**config.mk**
```make
export PLATFORM = asap7
export DESIGN_NAME = read_burst_arbiter
export DESIGN_NICKNAME = d
export VERILOG_FILES = /design/src/rtl/fifo_pkg.sv /design/src/rtl/rr_arbiter.sv /design/src/rtl/read_burst_arbiter.sv
export SDC_FILE = /design/constraint.sdc
export NUM_CORES = 1
export LEC_CHECK = 0
export BUFFER_PORTS_ARGS = -buffer_cell BUFx2_ASAP7_75t_R
export CORE_MARGIN = 1
export CORE_UTILIZATION = 35
export CORNER = BC
export DETAILED_ROUTE_END_ITERATION = 7
export GPL_ROUTABILITY_DRIVEN = 1
export HOLD_SLACK_MARGIN = 8.0
export PLACE_DENSITY_LB_ADDON = 0.15
export SLEW_MARGIN = 20
export SYNTH_ARGS = -nofsm -noshare
export SYNTH_HDL_FRONTEND = slang
export SYNTH_SLANG_ARGS = --single-unit
```
**constraint.sdc**
```tcl
# times in ps, capacitances in fF
create_clock -name read_clk -period 365 [get_ports read_clk]
set_clock_uncertainty 20 [all_clocks]
set_input_delay 18.25 -clock read_clk [delete_from_list [all_inputs] [get_ports read_clk]]
set_output_delay 18.25 -clock read_clk [all_outputs]
set_load 10 [all_outputs]
```
**src/rtl/fifo_pkg.sv**
```systemverilog
// Shared types and helpers for the FIFO read-side burst arbiter: state encoding,
// gray-to-binary conversion and beat counter sizing. No logic, no latency.
package fifo_pkg;

    typedef enum logic {
        IDLE  = 1'b0,
        BURST = 1'b1
    } state_t;

    localparam int GRAY_MAX_W = 32;

    // Works for any pointer up to GRAY_MAX_W bits when zero-extended:
    // the extra high zeros do not change the running XOR.
    function automatic logic [GRAY_MAX_W-1:0] gray2bin(input logic [GRAY_MAX_W-1:0] gray);
        logic [GRAY_MAX_W-1:0] bin;
        bin[GRAY_MAX_W-1] = gray[GRAY_MAX_W-1];
        for (int i = GRAY_MAX_W - 2; i >= 0; i--) begin
            bin[i] = bin[i+1] ^ gray[i];
        end
        return bin;
    endfunction

    function automatic int beat_cnt_w(input int burst_len);
        return $clog2(burst_len + 1);
    endfunction

endpackage

```
**src/rtl/rr_arbiter.sv**
```systemverilog
// Combinational round-robin pick: first set req at or after rr_ptr, wrapping.
// Zero latency; no handshake of its own, the caller decides when a pick is taken.
module rr_arbiter
    import fifo_pkg::*;
#(
    parameter int NUM_REQ = 4,
    parameter int IDX_W   = (NUM_REQ > 1) ? $clog2(NUM_REQ) : 1
) (
    input  logic [NUM_REQ-1:0] req,
    input  logic [IDX_W-1:0]   rr_ptr,
    output logic [IDX_W-1:0]   winner,
    output logic               any_req
);

    int               idx;
    logic [IDX_W-1:0] idx_w;

    always_comb begin
        winner  = rr_ptr;
        any_req = 1'b0;
        idx     = 0;
        idx_w   = '0;
        for (int k = 0; k < NUM_REQ; k++) begin
            idx   = (int'(rr_ptr) + k) % NUM_REQ;
            idx_w = IDX_W'(idx);
            if (!any_req && req[idx_w]) begin
                any_req = 1'b1;
                winner  = idx_w;
            end
        end
    end

endmodule

```
**src/rtl/read_burst_arbiter.sv**
```systemverilog
// Shares the FIFO read port among NUM_REQ consumers in whole BURST_LEN-word bursts, round-robin.
// Grant one cycle after a qualifying request, data valid in the grant cycle; out_ready low stalls the pop.
module read_burst_arbiter
    import fifo_pkg::*;
#(
    parameter int ADDRESS_BITS = 4,
    parameter int DATA_WIDTH   = 8,
    parameter int NUM_REQ      = 4,
    parameter int BURST_LEN    = 4
) (
    input  logic                    read_clk,
    input  logic                    read_rst,
    input  logic                    rempty,
    input  logic [ADDRESS_BITS:0]   read_ptr,
    input  logic [ADDRESS_BITS:0]   rq2_write_ptr,
    input  logic [DATA_WIDTH-1:0]   rdata,
    input  logic [NUM_REQ-1:0]      req,
    input  logic [NUM_REQ-1:0]      out_ready,
    output logic                    read_inc,
    output logic [NUM_REQ-1:0]      gnt,
    output logic                    out_valid,
    output logic [DATA_WIDTH-1:0]   out_data,
    output logic                    out_last
);

    localparam int PW    = ADDRESS_BITS + 1;
    localparam int IDX_W = (NUM_REQ > 1) ? $clog2(NUM_REQ) : 1;
    localparam int BW    = beat_cnt_w(BURST_LEN);

    if (BURST_LEN < 1 || BURST_LEN > (1 << ADDRESS_BITS)) begin : g_bad_burst_len
        $error("read_burst_arbiter: BURST_LEN must be in 1..2**ADDRESS_BITS");
    end
    if (NUM_REQ < 2) begin : g_bad_num_req
        $error("read_burst_arbiter: NUM_REQ must be at least 2");
    end
    if (PW > GRAY_MAX_W) begin : g_bad_ptr_w
        $error("read_burst_arbiter: pointer wider than gray2bin supports");
    end

    state_t             state_q,    state_d;
    logic [NUM_REQ-1:0] gnt_q,      gnt_d;
    logic [BW-1:0]      beat_cnt_q, beat_cnt_d;
    logic [IDX_W-1:0]   rr_ptr_q,   rr_ptr_d;
    logic [IDX_W-1:0]   winner_q,   winner_d;

    logic [PW-1:0]      wr_bin;
    logic [PW-1:0]      rd_bin;
    logic [PW-1:0]      occ;
    logic               burst_ready;
    logic [IDX_W-1:0]   arb_winner;
    logic               any_req;
    logic               hs;

    // The synchronised write pointer lags, so occ can only under-report.
    assign wr_bin      = PW'(gray2bin(GRAY_MAX_W'(rq2_write_ptr)));
    assign rd_bin      = PW'(gray2bin(GRAY_MAX_W'(read_ptr)));
    assign occ         = wr_bin - rd_bin;
    assign burst_ready = (occ >= PW'(BURST_LEN));

    rr_arbiter #(
        .NUM_REQ (NUM_REQ),
        .IDX_W   (IDX_W)
    ) u_rr_arbiter (
        .req     (req),
        .rr_ptr  (rr_ptr_q),
        .winner  (arb_winner),
        .any_req (any_req)
    );

    always_ff @(posedge read_clk or negedge read_rst) begin
        if (!read_rst) begin
            state_q    <= IDLE;
            gnt_q      <= '0;
            beat_cnt_q <= '0;
            rr_ptr_q   <= '0;
            winner_q   <= '0;
        end else begin
            state_q    <= state_d;
            gnt_q      <= gnt_d;
            beat_cnt_q <= beat_cnt_d;
            rr_ptr_q   <= rr_ptr_d;
            winner_q   <= winner_d;
        end
    end

    always_comb begin
        state_d    = state_q;
        gnt_d      = gnt_q;
        beat_cnt_d = beat_cnt_q;
        rr_ptr_d   = rr_ptr_q;
        winner_d   = winner_q;
        case (state_q)
            IDLE: begin
                if (any_req && burst_ready) begin
                    state_d    = BURST;
                    winner_d   = arb_winner;
                    gnt_d      = NUM_REQ'(1) << arb_winner;
                    beat_cnt_d = '0;
                end else begin
                    gnt_d = '0;
                end
            end
            BURST: begin
                if (hs) begin
                    if (out_last) begin
                        state_d    = IDLE;
                        gnt_d      = '0;
                        beat_cnt_d = '0;
                        rr_ptr_d   = (winner_q == IDX_W'(NUM_REQ - 1)) ? '0
                                                                       : winner_q + IDX_W'(1);
                    end else begin
                        beat_cnt_d = beat_cnt_q + BW'(1);
                    end
                end
            end
            default: state_d = IDLE;
        endcase
    end

    // Only the granted consumer's ready is looked at; pops never happen outside a burst.
    always_comb begin
        out_valid = (state_q == BURST) && !rempty;
        hs        = out_valid && out_ready[winner_q];
        read_inc  = hs;
        out_last  = out_valid && (beat_cnt_q == BW'(BURST_LEN - 1));
    end

    assign gnt      = gnt_q;
    assign out_data = rdata;

endmodule

```
==> results.md, run 1 <==
- Layout area overhead: 26.4%
- Max cap viols: 0
- DR iter-0 viols: 15
- Dpl cells: 185
- Fin crit period: between 200 and 250 ps
- Combinational power share: 0.564
- H-tree depth: 1
- DP HPWL: 218 um
- Synthesis warning total: 1
- Power Dens Cells: around 18,000 nW/um2
- CTS max path bufs: 2
- Layout Nets: 177
- Gr ovfl total: 0
- Starting Density: 0.361
- CP Launch Type: flip-flop
- ANT cells: 0
- Final setup fails: 0
- Post-Layout Cell Count: 193
- Largest net degree at the start of global routing: 13
- IO Count: 44
- DR WL/cell: 1.34 um
- Root buf cell: BUFx2
- Worst-Margin Slew: approximately 49 ps
- CP Capture Type: output port
- Final core utilization: 0.456
- CTS tree: built
- Via count: between 1,000 and 1,500
- Clock power share: 0.128
- Post-route DRC: 0
- Synth cell count leaders: INVx1 (19), DFFASRHQNx1 (12), BUFx2 (9)
- Placed cell area: 17.0 um2
- Gpl congestion: 0.477
- #FFs+latches synth: 12
- Critical path arrival: roughly 210 ps
- Psw: 143 uW
- Total power: 316 uW
- Post-Syn Instances: 111
- Hold crit path type: in2reg
- Synth Flop Type: DFFASRHQNx1
- Final period util: 0.677
- Clock sink count: 12
- Synth area leader: DFFASRHQNx1
- First-pass GRT wire length: 422 um
- Static leakage: between 9 and 10 nW
- Sequential group share of total power: 0.308
- DIE HEIGHT: 8.33 um
- VDD IR max: ~3200 uV
- Final setup TNS: 0 ps
- Outcome: finished, final reports clean
- Post-synth ARST share: 1.00
- CP max FO: 10
- Die width: 8.33 um
- Filler cells: 217
- Placeable core area: 38.9 um2
- Sw Ratio: 0.451
- Clock buffers created by TritonCTS: 3
- Overall Global Routing Usage: 0.0482
- CTS clk-pin slew, worst paths: 17 ps
- Vias in the first global route: 1,045
- Setup repair bufs after CTS: 0
- Die ar.: 69.4 um2
- Unrepaired setup endpoints after global routing: false
- Slew headroom: 0.848
- Yosys top cell area share: 0.324
- Post-DR vias/cell: 5.36
- I/O Buffers: 27
- ANT nets after route: 0
- Final Hold Vio Count: 0
- Worst skew pair latency: 30 ps
- CP Class: reg2out
- Max Freq: just over 4000 MHz
- P_int: ~170 uW
- Synthesized cell area: 14.0 um2
- CP required: 327 ps
- Std-Cell Rows: 23
- Seq/Total Area, Yosys: 0.324
- Pins Over Slew Limit: 0
- Mean Syn Cell Area: 0.126 um2
- Pre-Repair DR Iteration Count: 2
- Layout cell share with drive strength beyond 1: 0.381
- Final Cell Area: 17.7 um2
- Synth top area cells: DFFASRHQNx1 (32%), INVx1 (5.9%), XNOR2x2 (5.7%), AO21x1 (5.0%), XNOR2x1 (5.0%)
- Top-count cell post-synth: INVx1
- Unique cell type count in the Yosys netlist: 30
- DRT Wirelength: around 260 um
-- power by group through the flow --
| stage | combinational [mW] | clock, mW | sequential, mW |
|---|---|---|---|
| final | 0.178 | 0.0404 | 0.0974 |
| after floorplan | 0.166 | 0 | 0.0928 |
| after detailed placement | 0.178 | 0 | 0.0989 |
| after CTS | 0.180 | 0.0410 | 0.0977 |
| after global placement | 0.177 | 0 | 0.0987 |
| after global routing | 0.185 | 0.0427 | 0.0988 |
-- per-stage QoR --
| step | hold WS (ps) | worst slack (ps) |
|---|---|---|
| 5_1_grt | 13.7 | 111 |
| 6_report | 13.2 | 118 |
| 3_5_place_dp | 2.72 | 141 |
| 2_1_floorplan | -18.7 | 133 |
| 3_3_place_gp | 2.76 | 141 |
| 4_1_cts | 12.7 | 117 |
-- worst max-delay path, cell delays in order (launching register included) --
cell,delay (ps)
DFFASRHQNx1,55
AND2x2,23
AO21x1,15
OR2x2,15
OA211x2,37
BUFx2,32
-- routing by layer --
| metal | wire length [um] | vias up | track usage | part of all wire |
|---|---|---|---|---|
| M5 | 19 | 0 | 0.0305 | 0.073 |
| M4 | 21 | 24 | 0.0194 | 0.081 |
| M6 | 0 | 0 | 0 | 0 |
| M1 | - | 425 | - | - |
| M7 | 0 | - | 0 | 0 |
| M2 | 98 | 544 | 0.0948 | 0.38 |
| M3 | 119 | 42 | 0.0934 | 0.46 |
-- layout make-up --
cell class              count  area, um2  share of cell area
multi-input cells          69       7.83               0.442
tie cells                  12      0.525              0.0296
well taps                  46       1.34              0.0757
repair buffers             31       2.26               0.127
flip-flops and latches     12       4.55               0.257
clock buffers               4      0.394              0.0222
inverters                  19      0.831              0.0469
-- kinds of logic after synthesis --
family	after synthesis	synth area share
AOI/OAI and AO/OA	30	0.247
other	1	0.00312
and+or+nand+nor	29	0.192
buffers and inverters	29	0.114
xor gates and xnor gates	10	0.119
DFF	12	0.324
-- state kept, by name (all words and copies together) (netlist names) --
register    cells
state_q         1
winner_q        2
beat_cnt_q      3
gnt             4
rr_ptr_q        2
-- cell usage in the layout, fill, tap and decap left out, drive strengths merged, types with 4 or more instances in the layout --
cell and count:
AND2 4, AND3 8, AO21 8, AO22 5
AO32 4, AOI21 5, BUF 35, DFFASRHQN 12
INV 19, NAND2 5, OR2 4, TIEHI 12
XNOR2 9
-- timing repair --
action                                  in CTS  in global routing
endpoints found under the setup margin       0                  0
hold buffers                                 4                  0
resized for setup                            0                  0
hold endpoints to repair                    12                  0
-- worst paths after layout --
check,to,from,slack [ps],cells past startpoint
setup / recovery,read_inc,winner_q[1],118,5
hold / removal,gnt[0],req[3],13,4
setup reg to reg,gnt[1],winner_q[1],141,6
hold reg to reg,gnt[1],gnt[1],27,2
max in group asynchronous,beat_cnt_q[0],read_rst,298,5
min in group asynchronous,winner_q[1],read_rst,14,5
Power figures use the tool's default switching activity.
==> inputs of run 2 (changes only) <==
==> constraint.sdc (replaced) <==
# times in ps, capacitances in fF
create_clock -name read_clk -period 250 [get_ports read_clk]
set_clock_uncertainty 20 [all_clocks]
set_input_delay 12.5 -clock read_clk [delete_from_list [all_inputs] [get_ports read_clk]]
set_output_delay 12.5 -clock read_clk [all_outputs]
set_load 10 [all_outputs]
==> results.md, run 2 (synthesized netlist as in run 1, its figures left out) <==
- CTS clk-pin slew, worst paths: 15 ps (was 17 ps)
- R2R Path End: gnt[1] (unchanged)
- Final Hold Vio Count: 0 (unchanged)
- DP HPWL: 212 um (was 218 um)
- Layout Nets: 187 (was 177)
- Combinational power share: 0.616 (was 0.564)
- Outcome: finished, final reports clean (unchanged)
- Gr ovfl total: 0 (unchanged)
- IO Count: 44 (unchanged)
- Clock power share: 0.083 (was 0.128)
- H-tree depth: 1 (unchanged)
- Max FFs per register: 4 (unchanged)
- Final setup TNS: 0 ps (unchanged)
- Post-route DRC: 0 (unchanged)
- Commonest non-fill, non-tap cell in the layout: BUFx2 (unchanged)
- Layout cell share with drive strength beyond 1: 0.417 (was 0.381)
- CP endpoint: read_inc (unchanged)
- Post-Layout Cell Count: 202 (was 193)
- CTS tree: built (unchanged)
- Overall Global Routing Usage: 0.0498 (was 0.0482)
- Post-DR vias/cell: 5.34 (was 5.36)
- Final period util: 0.969
- CP max FO: 10 (unchanged)
- P_int: 242 uW (was 174 uW)
- Setup repair bufs after CTS: 0 (unchanged)
- Std-Cell Rows: 23 (unchanged)
- I/O Buffers: 27 (unchanged)
- Critical path arrival: 210 ps (was 209 ps)
- DR WL/cell: 1.32 um (was 1.34 um)
- Layout area overhead: 30.5% (was 26.4%)
- Placeable core area: 38.9 um2 (unchanged)
- First-pass GRT wire length: 440 um (was 422 um)
- DRT Wirelength: 266 um (was 259 um)
- Root buf cell: BUFx2 (unchanged)
- DR iter-0 viols: 18 (was 15)
- Dpl cells: 186 (was 185)
- Largest net degree at the start of global routing: 13 (unchanged)
- Sw Ratio: 0.471 (was 0.451)
- Fin crit period: 242 ps
- Psw: 215 uW (was 143 uW)
- CP Launch Type: flip-flop (unchanged)
- Die ar.: 69.4 um2 (unchanged)
- Pins Over Slew Limit: 0 (unchanged)
- Final setup fails: 0 (unchanged)
- VDD IR max: 4220 uV (was 3240 uV)
- Reg2reg path depth: 6 (unchanged)
- ANT cells: 0 (unchanged)
- Hold crit path type: in2async (was in2reg)
- CTS Hold Bufs: 13 (was 4)
- Gpl congestion: 0.484 (was 0.477)
- Max Freq: between 4000 and 5000 MHz
- Worst skew pair latency: 29 ps (was 30 ps)
- Hold_ws: 9.55 ps (was 13.2 ps)
- Worst setup path start: winner_q[1] (unchanged)
- Power Dens Cells: 25,000 nW/um2 (was 17,800 nW/um2)
- Worst r2r src: winner_q[1] (unchanged)
- CP Capture Type: output port (unchanged)
- CTS max path bufs: 2 (unchanged)
- Clock buffers created by TritonCTS: 3 (unchanged)
- Worst-Margin Slew: 40.8 ps (was 48.5 ps)
- Commonest non-fill, non-tap cells in the layout: BUFx2 (43), INVx1 (19), DFFASRHQNx1 (12), TIEHIx1 (12), AO21x1 (8) (was BUFx2 (34), INVx1 (19), DFFASRHQNx1 (12), TIEHIx1 (12), AO21x1 (8))
- DIE HEIGHT: 8.33 um (unchanged)
- Slew headroom: 0.873 (was 0.848)
- Via count: 1,078 (was 1,035)
- Static leakage: 9.33 nW (was 9.02 nW)
- Post-CTS resize count: 0 (unchanged)
- Die width: 8.33 um (unchanged)
- Vias in the first global route: 1,113 (was 1,045)
- Reg-to-reg slack, setup: 25 ps (was 141 ps)
- Sequential group share of total power: 0.302 (was 0.308)
- Max cap viols: 0 (unchanged)
- Clock sink count: 12 (unchanged)
- Pre-Repair DR Iteration Count: 3 (was 2)
- CP required: 218 ps (was 327 ps)
- Dpl ws: 27.7 ps (was 141 ps)
- CP Class: reg2out (unchanged)
- ANT nets after route: 0 (unchanged)
- Starting Density: 0.361 (unchanged)
- Unrepaired setup endpoints after global routing: false (unchanged)
- Final setup margin: 7.87 ps (was 118 ps)
[run 2: power groups by stage]
stage          combinational [mW]  sequential [mW]  clock (mW)
3_5_place_dp                0.268            0.141           0
3_3_place_gp                0.267            0.140           0
4_1_cts                     0.283            0.139      0.0384
6_report                    0.281            0.138      0.0378
2_1_floorplan               0.243            0.135           0
5_1_grt                     0.292            0.140      0.0412
[run 2: worst min-delay path by stage]
stage,startpoint,endpoint,slack [ps],depth (start not counted)
2_1_floorplan,read_rst,beat_cnt_q[0],-24,0
3_3_place_gp,read_rst,winner_q[0],-3,1
3_5_place_dp,read_rst,winner_q[1],-3,1
4_1_cts,read_rst,winner_q[1],10,5
5_1_grt,rq2_write_ptr[4],state_q,10,4
6_report,read_rst,rr_ptr_q[1],10,5
[run 2: area by class of cell]
cell class                      count  area [um2]
Clock buffer                        3       0.219
Fill cell                         218        20.6
Inverter                           19       0.831
Multi-Input combinational cell     69        7.83
Sequential cell                    12        4.55
Tap cell                           46        1.34
Tie cell                           12       0.525
Timing Repair Buffer               41        3.00
[run 2: metrics by stage]
stage | util | instance area (um2) | power, mW
after floorplan | - | 14.5 | 0.379
after global placement | 0.440 | 17.1 | 0.407
after detailed placement | 0.440 | 17.1 | 0.409
after CTS | 0.470 | 18.3 | 0.460
after global routing | 0.470 | 18.3 | 0.474
final | 0.470 | 18.3 | 0.457
[run 2: worst max-delay path, stage by stage, from the launching register on]
cell	delay, ps
DFFASRHQNx1	55
AND2x2	23
AO21x1	15
OR2x2	15
OA211x2	38
BUFx2	32
[run 2: layer usage]
metal,vias up,GRT usage,routed length (um)
M7,-,0,0
M2,555,0.0990,100
M4,17,0.0266,34
M3,64,0.0925,114
M5,0,0.0286,17
M6,0,0,0
M1,442,-,-
==> inputs of run 3 (changes only) <==
--- a/config.mk
+++ b/config.mk
@@ -16,4 +16,6 @@
 export SLEW_MARGIN = 20
 export SYNTH_ARGS = -nofsm -noshare
 export SYNTH_HDL_FRONTEND = slang
+export SYNTH_HIERARCHICAL = 1
+export SYNTH_MINIMUM_KEEP_SIZE = 0
 export SYNTH_SLANG_ARGS = --single-unit
==> results.md, run 3 <==
- Outcome: finished, final reports clean (unchanged)
- Max cap viols: 0 (unchanged)
- Final Hold Vio Count: 0 (unchanged)
- Post-route DRC: 0 (unchanged)
- Std-Cell Rows: 24 (was 23)
- XOR/XNOR Fraction of Synth Area: 0.151 (was 0.119)
- Unique cell type count in the Yosys netlist: 32 (was 30)
- WP buf/inv: 2 (was 1)
- Slew headroom: 0.861 (was 0.873)
- Compound-gate portion of the synthesized area: 0.241 (was 0.247)
- Hold_ws: 8.94 ps (was 9.55 ps)
- CP Capture Type: output port (unchanged)
- First-pass GRT wire length: 535 um (was 440 um)
- Commonest non-fill, non-tap cells in the layout: BUFx2 (48), INVx1 (23), DFFASRHQNx1 (12), TIEHIx1 (12), NAND2x1 (9) (was BUFx2 (43), INVx1 (19), DFFASRHQNx1 (12), TIEHIx1 (12), AO21x1 (8))
- Layout Nets: 204 (was 187)
- CP required: 218 ps (about the same)
- CP Launch Type: flip-flop (unchanged)
- Power Dens Cells: 26,100 nW/um2 (was 25,000 nW/um2)
- Clock buffers created by TritonCTS: 3 (unchanged)
- I/O Buffers: 27 (unchanged)
- Max FFs per register: 4 (unchanged)
- Die width: 8.59 um (was 8.33 um)
- Synthesis warning total: 33 (was 1)
- Commonest non-fill, non-tap cell in the layout: BUFx2 (unchanged)
- Filler cells: 237 (was 218)
- IO Count: 44 (unchanged)
- Top-count cell post-synth: INVx1 (unchanged)
- Clock sink count: 12 (unchanged)
- Worst r2r src: winner_q[1] (unchanged)
- Most common cell on crit path: NAND2x1
- Final period util: 0.942 (was 0.969)
- Fin crit period: 236 ps (was 242 ps)
- Largest net degree at the start of global routing: 13 (unchanged)
- Unrepaired setup endpoints after global routing: false (unchanged)
- Synth top area cells: DFFASRHQNx1 (30%), XNOR2x2 (7.4%), INVx1 (6.6%), NAND2x1 (5.2%), AO21x1 (4.6%) (was DFFASRHQNx1 (32%), INVx1 (5.9%), XNOR2x2 (5.7%), AO21x1 (5.0%), XNOR2x1 (5.0%))
- Synthesized cell area: 15.2 um2 (was 14.0 um2)
- Synth area leader: DFFASRHQNx1 (unchanged)
- Worst-Margin Slew: 44.6 ps (was 40.8 ps)
- DRT Wirelength: 312 um (was 266 um)
- Hold crit path type: in2async (unchanged)
- Seq/Total Area, Yosys: 0.299 (was 0.324)
- Static leakage: 10.4 nW (was 9.33 nW)
- Final setup TNS: 0 ps (unchanged)
- Gr ovfl total: 0 (unchanged)
- Synth cell count leaders: INVx1 (23), DFFASRHQNx1 (12), NAND2x1 (9) (was INVx1 (19), DFFASRHQNx1 (12), BUFx2 (9))
- Pins Over Slew Limit: 0 (unchanged)
- Largest family of logic cells by synthesized area: compound AO/OA/AOI/OAI gates (unchanged)
- Layout cell share with drive strength beyond 1: 0.465 (was 0.417)
- CP top delay family: flip-flops (unchanged)
- Post-Syn Instances: 121 (was 111)
- Synth Flop Type: DFFASRHQNx1 (unchanged)
- Post-synthesis adder-cell area fraction: 0.0134 (was 0)
- Worst path slowest cell: DFFASRHQNx1 (unchanged)
- Layout area overhead: 31.1% (was 30.5%)
- Vias in the first global route: 1,285 (was 1,113)
- DP HPWL: 262 um (was 212 um)
- Root buf cell: BUFx2 (unchanged)
- Gpl congestion: 0.505 (was 0.484)
- VDD IR max: 3630 uV (was 4220 uV)
- Simple-gate portion of the synthesized area: 0.170 (was 0.192)
- CTS tree: built (unchanged)
- Via count: 1,219 (was 1,078)
- Post-CTS resize count: 0 (unchanged)
- Worst skew pair latency: 29 ps (about the same)
- CP max FO: 6 (was 10)
- Critical path arrival: 203 ps (was 210 ps)
- H-tree depth: 1 (unchanged)
- ANT cells: 0 (unchanged)
- Dpl ws: 3.90 ps (was 27.7 ps)
- Total power: 522 uW (was 457 uW)
- Max stage delay on crit path: 59 ps (was 55 ps)
- Mean Syn Cell Area: 0.126 um2 (about the same)
- Placeable core area: 42.3 um2 (was 38.9 um2)
- ANT nets after route: 0 (unchanged)
- CTS clk-pin slew, worst paths: 16 ps (was 15 ps)
- Starting Density: 0.360 (was 0.361)
- Yosys top cell area share: 0.299 (was 0.324)
- Worst setup path start: winner_q[1] (unchanged)
- CP cell instances: NAND2x1 -> OA211x2 -> NOR2x1 -> NAND2x1 -> INVx1 -> BUFx2 (was AND2x2 -> AO21x1 -> OR2x2 -> OA211x2 -> BUFx2)
- Post-DR vias/cell: 5.54 (was 5.34)
- CP Class: reg2out (unchanged)
- Post-synth ARST share: 1.00 (unchanged)
- Final setup margin: 14.4 ps (was 7.87 ps)
- DIE HEIGHT: 8.59 um (was 8.33 um)
- Die ar.: 73.9 um2 (was 69.4 um2)
- CTS max path bufs: 2 (unchanged)
- #FFs+latches synth: 12 (unchanged)
- DR WL/cell: 1.42 um (was 1.32 um)
- DR iter-0 viols: 17 (was 18)
- Final setup fails: 0 (unchanged)
- Max Freq: 4240 MHz (was 4130 MHz)
- Pre-Repair DR Iteration Count: 2 (was 3)
- Overall Global Routing Usage: 0.0550 (was 0.0498)
-- run 3: final timing paths --
check | slack (ps) | cells after the start | endpoint
min in group read_clk | 13 | 5 | beat_cnt_q[1]
max in group asynchronous | 189 | 5 | gnt[1]
setup / recovery | 14 | 6 | read_inc
setup reg to reg | 25 | 7 | rr_ptr_q[0]
hold / removal | 9 | 5 | rr_ptr_q[1]
hold reg to reg | 27 | 2 | gnt[1]
-- run 3: area by class of cell --
type / count / area, um2 / area share
tie: 12 / 0.525 / 0.0263
multi-input combinational: 74 / 8.76 / 0.439
timing repair buffer: 46 / 3.37 / 0.169
inverter: 25 / 1.14 / 0.0570
clock buffer: 3 / 0.219 / 0.0110
tap: 48 / 1.40 / 0.0701
sequential: 12 / 4.55 / 0.228
-- run 3: cell families after synthesis --
group	Yosys count
AO/OA/AOI/OAI	31
XOR/XNOR	14
adder cells (fa/ha/maj)	1
buffers and inverters	34
flip-flops	12
other	1
AND/OR/NAND/NOR	28
-- run 3: where the power goes --
group | leakage (nW) | total, mW | internal, mW | switching, mW
registers | 1.35 | 0.147 | 0.114 | 0.0327
logic | 8.88 | 0.337 | 0.148 | 0.189
clock network | 0.130 | 0.0383 | 0.0162 | 0.0221
-- run 3: per-layer routing --
layer / vias to the layer above / global-route usage / wire [um]
M4: 26 / 0.0247 / 24
M3: 72 / 0.121 / 165
M6: 0 / 0 / 0
M2: 638 / 0.0932 / 103
M1: 483 / - / -
M5: 0 / 0.0276 / 18
M7: - / 0 / 0
-- run 3: timing repair --
| item | 4_1_cts | 5_1_grt |
|---|---|---|
| hold buffers | 18 | 0 |
| setup buffers | 0 | 0 |
| endpoints found under the hold margin | 27 | 0 |
-- run 3: worst register-to-register path, stage by stage (launching register included) --
cell         delay (ps)
DFFASRHQNx1          58
NAND2x1               9
OA211x2              27
NOR2x1               15
NAND2x1              15
OR4x1                38
NAND2x1              12
OA21x2               17
-- run 3: per-stage QoR --
step / std cells / cell area, um2 / utilization
floorplan: 132 / 15.7 / -
global placement: 199 / 18.4 / 0.435
detailed placement: 199 / 18.4 / 0.435
CTS: 220 / 20.0 / 0.471
global route: 220 / 20.0 / 0.471
finish: 220 / 20.0 / 0.471
